File: src/rtl/back_substitution.sv
// Upper-triangular solver U*x = b in signed Q11.13, rows K-1 down to 0.
// U comes from a one-cycle-latency BRAM; x streams out as write strobes.
module back_substitution #(
    parameter int DW   = 24,
    parameter int FRAC = 13,
    parameter int NMAX = 16
) (
    input  logic            clk,
    input  logic            rst_n,
    input  logic            start_bsub,
    input  logic [4:0]      K_final,
    input  logic [3:0]      b_idx_in,
    input  logic [DW-1:0]   b_val_in,
    input  logic            b_we_in,
    output logic [5:0]      u_addr,
    input  logic [4*DW-1:0] u_rdata,
    output logic [3:0]      x_idx,
    output logic [DW-1:0]   x_val,
    output logic            x_we,
    output logic            done_bsub
);

    // state    | meaning
    // IDLE     | accept b writes, wait for start
    // ROW_INIT | acc = b[i] << FRAC, j = i+1
    // RD       | issue U[i][j] read, or move on to the diagonal
    // WAIT     | BRAM latency
    // MAC      | acc -= U[i][j] * x[j]
    // DIAG     | issue U[i][i] read
    // WAIT2    | BRAM latency
    // DLAT     | latch divisor, load divider (d = 0 skips to WRITE)
    // DIV      | restoring divide, one quotient bit per cycle
    // WRITE    | x[i] emitted and stored
    // DONE     | done pulse
    typedef enum logic [3:0] {
        S_IDLE, S_ROW_INIT, S_RD, S_WAIT, S_MAC, S_DIAG,
        S_WAIT2, S_DLAT, S_DIV, S_WRITE, S_DONE
    } state_t;

    localparam int AW = 2*DW + 4;
    localparam logic [AW-1:0] POS_LIM = {{(AW-DW+1){1'b0}}, {(DW-1){1'b1}}};
    localparam logic [AW-1:0] NEG_LIM = {{(AW-DW){1'b0}}, 1'b1, {(DW-1){1'b0}}};
    localparam logic [DW-1:0] SAT_POS = {1'b0, {(DW-1){1'b1}}};
    localparam logic [DW-1:0] SAT_NEG = {1'b1, {(DW-1){1'b0}}};

    state_t state, next_state;

    logic [4:0]             k_lat, j, k_eff;
    logic [3:0]             i;
    logic signed [AW-1:0]   acc;
    logic [AW-1:0]          quo;
    logic [DW-1:0]          rem, dvs, q_sat, x_next;
    logic [DW:0]            rem_sh;
    logic                   ge, q_neg;
    logic [5:0]             div_cnt;
    logic signed [DW-1:0]   b_mem [NMAX];
    logic signed [DW-1:0]   x_mem [NMAX];
    logic signed [DW-1:0]   lane;
    logic signed [2*DW-1:0] prod;

    assign k_eff  = (K_final > 5'(NMAX)) ? 5'(NMAX) : K_final;
    assign lane   = u_rdata[DW*int'(i[1:0]) +: DW];
    assign prod   = lane * x_mem[j[3:0]];
    assign rem_sh = {rem, quo[AW-1]};
    assign ge     = (rem_sh >= {1'b0, dvs});

    // quo holds |acc/d|; sign is reapplied while clamping to DW bits
    always_comb begin
        q_sat = quo[DW-1:0];
        if (q_neg)
            q_sat = (quo > NEG_LIM) ? SAT_NEG : DW'(-quo);
        else if (quo > POS_LIM)
            q_sat = SAT_POS;
        x_next = (state == S_DIV) ? q_sat : '0;
    end

    always_ff @(posedge clk or posedge rst_n) begin
        if (rst_n) state <= S_IDLE;
        else       state <= next_state;
    end

    always_comb begin
        next_state = state;
        case (state)
            S_IDLE:     if (start_bsub) next_state = (K_final == 5'd0) ? S_DONE : S_ROW_INIT;
            S_ROW_INIT: next_state = S_RD;
            S_RD:       next_state = (j < k_lat) ? S_WAIT : S_DIAG;
            S_WAIT:     next_state = S_MAC;
            S_MAC:      next_state = S_RD;
            S_DIAG:     next_state = S_WAIT2;
            S_WAIT2:    next_state = S_DLAT;
            S_DLAT:     next_state = (lane == '0) ? S_WRITE : S_DIV;
            S_DIV:      if (div_cnt == 6'd0) next_state = S_WRITE;
            S_WRITE:    next_state = (i == 4'd0) ? S_DONE : S_ROW_INIT;
            S_DONE:     next_state = S_IDLE;
            default:    next_state = S_IDLE;
        endcase
    end

    always_ff @(posedge clk or posedge rst_n) begin
        if (rst_n) begin
            k_lat     <= '0;
            j         <= '0;
            i         <= '0;
            acc       <= '0;
            quo       <= '0;
            rem       <= '0;
            dvs       <= '0;
            q_neg     <= 1'b0;
            div_cnt   <= '0;
            u_addr    <= '0;
            x_idx     <= '0;
            x_val     <= '0;
            x_we      <= 1'b0;
            done_bsub <= 1'b0;
            for (int n = 0; n < NMAX; n++) begin
                b_mem[n] <= '0;
                x_mem[n] <= '0;
            end
        end else begin
            x_we      <= (next_state == S_WRITE);
            done_bsub <= (next_state == S_DONE);
            if (next_state == S_WRITE) begin
                x_idx    <= i;
                x_val    <= x_next;
                x_mem[i] <= x_next;
            end
            case (state)
                S_IDLE: begin
                    if (b_we_in) b_mem[b_idx_in] <= b_val_in;
                    if (start_bsub) begin
                        k_lat <= k_eff;
                        i     <= 4'(k_eff - 5'd1);
                    end
                end
                S_ROW_INIT: begin
                    acc <= {{(AW-DW-FRAC){b_mem[i][DW-1]}}, b_mem[i], {FRAC{1'b0}}};
                    j   <= {1'b0, i} + 5'd1;
                end
                S_RD:   if (j < k_lat) u_addr <= {j[3:0], i[3:2]};
                S_MAC: begin
                    acc <= acc - {{(AW-2*DW){prod[2*DW-1]}}, prod};
                    j   <= j + 5'd1;
                end
                S_DIAG: u_addr <= {i, i[3:2]};
                S_DLAT: begin
                    dvs     <= lane[DW-1] ? DW'(-lane) : DW'(lane);
                    quo     <= acc[AW-1] ? AW'(-acc) : AW'(acc);
                    rem     <= '0;
                    q_neg   <= acc[AW-1] ^ lane[DW-1];
                    div_cnt <= 6'(AW);
                end
                S_DIV: begin
                    if (div_cnt != 6'd0) begin
                        quo     <= {quo[AW-2:0], ge};
                        rem     <= ge ? DW'(rem_sh - {1'b0, dvs}) : DW'(rem_sh);
                        div_cnt <= div_cnt - 6'd1;
                    end
                end
                S_WRITE: if (i != 4'd0) i <= i - 4'd1;
                default: ;
            endcase
        end
    end

endmodule

File: config.mk
export PLATFORM = ihp-sg13g2
export DESIGN_NAME = back_substitution
export DESIGN_NICKNAME = d
export VERILOG_FILES = /design/src/rtl/back_substitution.sv
export SDC_FILE = /design/constraint.sdc
export NUM_CORES = 2
export LEC_CHECK = 0
export BUFFER_PORTS_ARGS = -buffer_cell sg13g2_buf_2
export CORE_ASPECT_RATIO = 1.2
export CORE_MARGIN = 20
export CORE_UTILIZATION = 35
export CTS_BUF_LIST = sg13g2_buf_4 sg13g2_buf_8 sg13g2_buf_16
export DETAILED_ROUTE_END_ITERATION = 7
export PLACE_DENSITY = 0.5
export SETUP_SLACK_MARGIN = 0.2
export SLEW_MARGIN = 20
export SYNTH_ARGS = -nofsm -noshare
export SYNTH_HDL_FRONTEND = slang
export SYNTH_SLANG_ARGS = --single-unit
File: constraint.sdc
create_clock -name clk -period 21.3 [get_ports clk]
set_input_delay 1.065 -clock clk [delete_from_list [all_inputs] [get_ports clk]]
set_output_delay 1.065 -clock clk [all_outputs]
set_load 0.02 [all_outputs]
# Word-level counts from Yosys, hierarchy flattened
# Cells that the tools add are included.
[op_classes]
div = 0
n_mux = 40
n_addsub = 10
multipliers = 2
n_bitwise = 4
n_eq_ne = 15
order_cmp = 10
reduce_logical = 19
shift = 1
[op_table]
columns = ["op", "n"]
rows = [
  ["384-bit bitwise mux", 2],
  ["24-bit two-way mux", 13],
  ["52-bit case mux with 2 select lines", 2],
  ["24-bit binary-select mux with 4-bit select", 2],
  ["24-bit demux with 4-bit select", 2],
  ["52-bit two-way mux", 2],
  ["96-bit by 8-bit variable part select with 24-bit output", 1],
  ["52-bit by 23-bit > comparator with 1-bit output, second input constant", 1],
  ["52-bit by 24-bit > comparator with 1-bit output, second input constant", 1],
  ["52-bit negator", 1],
  ["52-bit subtractor", 1],
  ["24-bit by 24-bit multiplier with 48-bit output", 1],
  ["24-bit negator", 2],
  ["24-bit case mux with 2 select lines", 1],
  ["4-bit case mux with 9 select lines", 1],
  ["25-bit by 24-bit greater-or-equal comparator with 1-bit output", 1],
  ["24-bit logical NOT", 1],
  ["4-bit two-way mux", 6],
  ["6-bit case mux with 2 select lines", 2],
  ["24-bit subtractor", 1],
  ["4-bit by 3-bit == test with 1-bit output, second input constant", 4],
  ["4-bit == test, second input constant", 4],
  ["5-bit greater-or-equal comparator, second input constant", 3],
  ["4-bit inverter with 5-bit output", 3],
  ["29 further kinds", 43],
]
[word_totals]
regBits = 981
n_memories = 0
latchBits = 0
rom_bits = 0
ram_bits = 0
in_bits = 133
word_cells = 148
out_inout_bits = 36

# Depth between registers and ports, before layout
[logic_depth]
word_depth = 7
ltp_mapped = 69
ltp_nobuf = 47

# Worst setup path after synthesis
# OpenSTA, ideal clock, no wires.
[synth_timing]
path_kind = "input-to-reg"
startpoint = "in u_rdata[73]"
endpoint = "reg acc[49]"
path_buffers = 13
stages = 59
required_ns = 21.162
slack_ns = 13.739
setup_ns = 0.138
arrival_ns = 7.423
path_cell_list = "mux4_1 > buf_1 > and2_1 > a22oi_1 > buf_1 > xnor2_1 > buf_4 > mux2_1 > buf_8 > nand2_2 > a221oi_1 > buf_2 > xor2_1 > xor2_1 > buf_4 > nor4_1 > nor4_2 > xor2_1 > [23 not listed] > a21oi_2 > o21ai_1 > a21oi_2 > o21ai_1 > a21oi_2 > o21ai_1 > a21oi_2 > o21ai_1 > a21o_2 > a221oi_1 > buf_4 > a221oi_1 > and3_2 > buf_8 > o21ai_1 > mux2_1 > xnor2_1 > a221oi_1"
[synth_via]
elab_chain_cells = 4
[synth_rtl]
columns = ["element", "line", "text"]
rows = [
  ["start: declaration", "16", "input logic [4*DW-1:0] u_rdata,"],
  ["96-bit by 8-bit variable part select with 24-bit output", "62", "assign lane = u_rdata[DW*int'(i[1:0]) +: DW];"],
  ["24-bit by 24-bit multiplier with 48-bit output", "63", "assign prod = lane * x_mem[j[3:0]];"],
  ["52-bit subtractor", "142", "acc <= acc - {{(AW-2*DW){prod[2*DW-1]}}, prod};"],
  ["52-bit case mux with 2 select lines", "128", "case (state)"],
  ["end signal: assignment", "137", "acc <= {{(AW-DW-FRAC){b_mem[i][DW-1]}}, b_mem[i], {FRAC{1'b0}}};"],
  ["end signal: assignment", "142", ""],
  ["end: declaration", "50", "logic signed [AW-1:0] acc;"],
]
# Every way passes these cells.
# A chain may end at the register's enable or synchronous reset.

# Worst setup path after layout
[layout_timing]
startpoint = "reg j[2]"
endpoint = "reg acc[49]"
[layout_via]
elab_chain_cells = 7
[layout_rtl]
columns = ["element", "line", "text"]
rows = [
  ["start: declaration", "48", "logic [4:0] k_lat, j, k_eff;"],
  ["start signal: assignment", "138", "j <= {1'b0, i} + 5'd1;"],
  ["start signal: assignment", "143", "j <= j + 5'd1;"],
  ["4-bit inverter with 5-bit output (implied by the code)", "63", ""],
  ["24-bit binary-select mux with 4-bit select", "63", ""],
  ["24-bit two-way mux (implied by the code) (2 in a row)", "63", ""],
  ["24-bit by 24-bit multiplier with 48-bit output", "63", ""],
  ["52-bit subtractor", "142", ""],
  ["52-bit case mux with 2 select lines", "128", ""],
]
# Every way passes these cells. The select of a mux whose other input is x is not followed.

==> summary.md <==
| Metric | Value |
|---|---|
| Final hold viol count | `0` |
| CTS sink count | `981` |
| CP top delay family | `compound AO/OA/AOI/OAI gates` |
| Buf/Inv on CP | `5` |
| Failing checks | `max-fanout violations` |
| CTS buffer count | `173` |
| Via count | `between 70000 and 80000` |
| Die footprint | `504000 um2` |
| Overflow left after global routing | `0` |
| Vias in the first global route | `between 70000 and 80000` |
| Max-slew violation count | `0` |
| Synth Register Bits | `about 980` |
| TritonCTS clock tree | `done` |
| Slowest cell on crit path | `nor4_2` |
| Wirelength, routed | `418000 um` |
| Hold path depth | `2` |
| Finished Cell Area | `160000 um2` |
| Critical Path AT | `10.76 ns` |
| Worst flop-to-flop path startpoint | `j[2]$_DFFE_PP0P_` |
| Syn Nets | `approximately 11000` |
| CP Max Fanout | `8` |
| Post-DP HPWL | `between 300000 and 400000 um` |
| Crit. End Element | `flip-flop` |
| CP dominant cell by count | `o21ai_1` |
| First-pass GRT wire length | `599000 um` |
| DR vias/cell | `7.11` |
| Die Wd | `651 um` |
| Port Buffers | `approximately 170` |
| Synthesis-to-layout area growth | `1.95%` |
| Synthesized instance count | `about 11000` |
| Hold-fix buffers, CTS | `0` |
| Max frequency | `0.0954 GHz` |
| H-tree Lvls | `5` |
| Period utilization | `0.492` |
| Logic depth of the worst path, buffers included | `51` |
| RSZ-0062 raised after global routing | `no` |
| Pre-antenna DRT Iters | `5` |
| Total Nets Final | `between 10000 and 15000` |
| Iter 0 DRT Violations | `roughly 5200` |
| Clock skew | `0.0731 ns` |
| Share of cells above drive strength 1 | `0.0392` |
| CP Launch Type | `flip-flop` |
| Critical path required time | `around 22 ns` |
| Hold_sp | `x_mem[86]$_DFFE_PP0P_` |
| TNS Setup | `0 ns` |
| CP max stage delay | `0.42 ns` |
| Drt wl/cell | `38.1 um` |
| Final ANT Viol Nets | `0` |
| Gp weighted congestion | `0.537` |
| Type of the worst min-delay path | `flip-flop to flip-flop` |
| Synth warn | `1` |
| # Taps | `0` |
| Clock Tree Root | `buf_16` |
| Clock-pin transition on the worst setup and hold timing paths | `0.03 ns` |
| DRC errors left | `0` |
| Class of the most critical setup path | `flip-flop to flip-flop` |
| Max cap viols | `0` |
| Area of the core | `446000 um2` |
| Final setup fails | `0` |
| Post-synth cell types | `43` |
| Later-pin clock latency in the skew report | `approximately 0.47 ns` |
| Slew HR | `0.534` |
| Cell count of the worst reg-to-reg path | `51` |
| Post-Syn Area per Cell | `between 10 and 15 um2` |
| Post-Syn Area | `around 160000 um2` |
| Status | `finished, violations left` |
| Postcts setup bufs | `0` |
| Pin count of the biggest net entering global routing | `17` |
| Sequential-to-total area share from yosys stat | `0.306` |
| Pins over their fanout limit | `1` |
| Io pins | `169` |
| Tightest Pin Transition | `1.17 ns` |
| DP Area | `around 150000 um2` |
| Tmin final | `about 10 ns` |
| Die height | `774 um` |
| Initial core utilization | `0.352` |
| Crit path from | `j[2]$_DFFE_PP0P_` |
| Max clock buf depth | `4` |
| Cts repair resizes | `0` |
| GRT Overall Usage | `0.103` |
| Initial antenna violation count | `2` |
| # rows | `193` |
[cell families (layout without fill, tap and decap cells)]
logic type	count (synthesis)	after routing	share of synthesized area
buffers and inverters	1725	1541	0.0942
AOI/OAI and AO/OA	2576	2576	0.160
and+or+nand+nor	3710	3710	0.198
DFF	981	981	0.306
muxes	839	839	0.119
xor gates and xnor gates	1325	1325	0.123
other	0	1	0
[worst min-delay path: cells and delay by family (launching register included)]
family,cells,cell delay (ns)
AO/OA/AOI/OAI,1,0.04
flip-flops,1,0.17
AND/OR/NAND/NOR,1,0.03
[area by class of cell]
| type | instances | area, um2 |
|---|---|---|
| diodes | 1 | 5.44 |
| clock buffers | 178 | 8070 |
| clock inverters | 2 | 16.3 |
| fillers | 28700 | 286000 |
| inverters | 257 | 1420 |
| multi-input cells | 8450 | 94100 |
| flip-flops and latches | 981 | 48100 |
| repair buffers | 1104 | 8320 |
[placed cells by master, fill, tap and decap left out, types with 3 or more instances in the layout]
master / synthesis / routed
and3_1: 44 / 44
and4_1: 31 / 31
mux2_1: 669 / 669
buf_2: 199 / 168
mux4_1: 170 / 170
a221oi_1: 121 / 121
nand3_1: 218 / 218
a21o_1: 206 / 206
buf_1: 1065 / 936
buf_16: 8 / 178
a21oi_2: 14 / 14
nor3_1: 139 / 139
xor2_1: 339 / 339
inv_4: 2 / 3
nand3b_1: 23 / 23
dfrbpq_1: 981 / 981
nor4_2: 27 / 27
nor2b_1: 131 / 131
nor4_1: 59 / 59
inv_2: 6 / 6
or3_1: 61 / 61
nand4_1: 97 / 97
and2_1: 199 / 199
inv_1: 249 / 250
nand2_1: 1420 / 1420
a21oi_1: 659 / 659
or2_1: 137 / 137
nor2_1: 844 / 844
or4_1: 41 / 41
and3_2: 3 / 3
a22oi_1: 142 / 142
nand2_2: 6 / 6
xnor2_1: 986 / 986
nor2_2: 16 / 16
nand2b_1: 207 / 207
o21ai_1: 1432 / 1432
nor3_2: 3 / 3
[synthesized netlist by cell type (all sizes together)]
master	number	area, um2
a21o	208	2650
a21oi	673	6180
a221oi	121	1760
a22oi	142	1540
and2	199	1810
and3	47	597
and4	31	450
buf	1468	13400
dfrbpq	981	48100
inv	257	1420
mux2	669	12100
mux4	170	6480
nand2	1426	10400
nand2b	208	1890
nand3	218	1980
nand3b	23	292
nand4	97	1060
nor2	860	6300
nor2b	131	1190
nor3	142	1310
nor4	86	1230
o21ai	1432	13000
or2	139	1260
or3	62	789
or4	41	595
xnor2	986	14300
xor2	339	4920
[state kept, by name (all words and copies together), names as in the netlist, 4 cells and up]
name	count
x_val	24
i	4
rem	24
u_addr	6
acc	52
state	4
div_cnt	6
k_lat	5
b_mem	384
dvs	24
x_idx	4
j	5
quo	52
x_mem	384
[metal layers]
metal   global-route usage  share of wire  vias up  wire [um]
Metal3               0.155           0.42     2760     174000
Metal1                   -              -    37900          -
Metal5            0.000585         0.0031        -       1270
Metal4              0.0106          0.066      102      27700
Metal2               0.255           0.51    37200     214000
[stage by stage]
| stage | hold WS, ns | util | instances | setup slack (ns) |
|---|---|---|---|---|
| finish | 0.279 | 0.359 | 11000 | 10.81 |
| global route | 0.194 | 0.359 | 11000 | 9.87 |
| CTS | 0.282 | 0.359 | 11000 | 10.99 |
| detailed placement | 0.275 | 0.341 | 10800 | 11.02 |
| global placement | 0.270 | 0.341 | 10800 | 11.05 |
| floorplan | 0.260 | - | 11200 | 3.60 |
[final timing paths]
check | end | slack, ns
max in group asynchronous | dvs[13]$_DFFE_PP0P_ | 17.92
worst max register to register | acc[49]$_DFFE_PP0P_ | 10.81
worst min-delay path | x_mem[86]$_DFFE_PP0P_ | 0.28
worst min register to register | x_mem[86]$_DFFE_PP0P_ | 0.28
min in group asynchronous | done_bsub$_DFF_PP0_ | 0.85
worst max-delay path | acc[49]$_DFFE_PP0P_ | 10.81
Power is not shown: default switching activity piles up to over one toggle a cycle in this logic, so the estimate is an artifact.
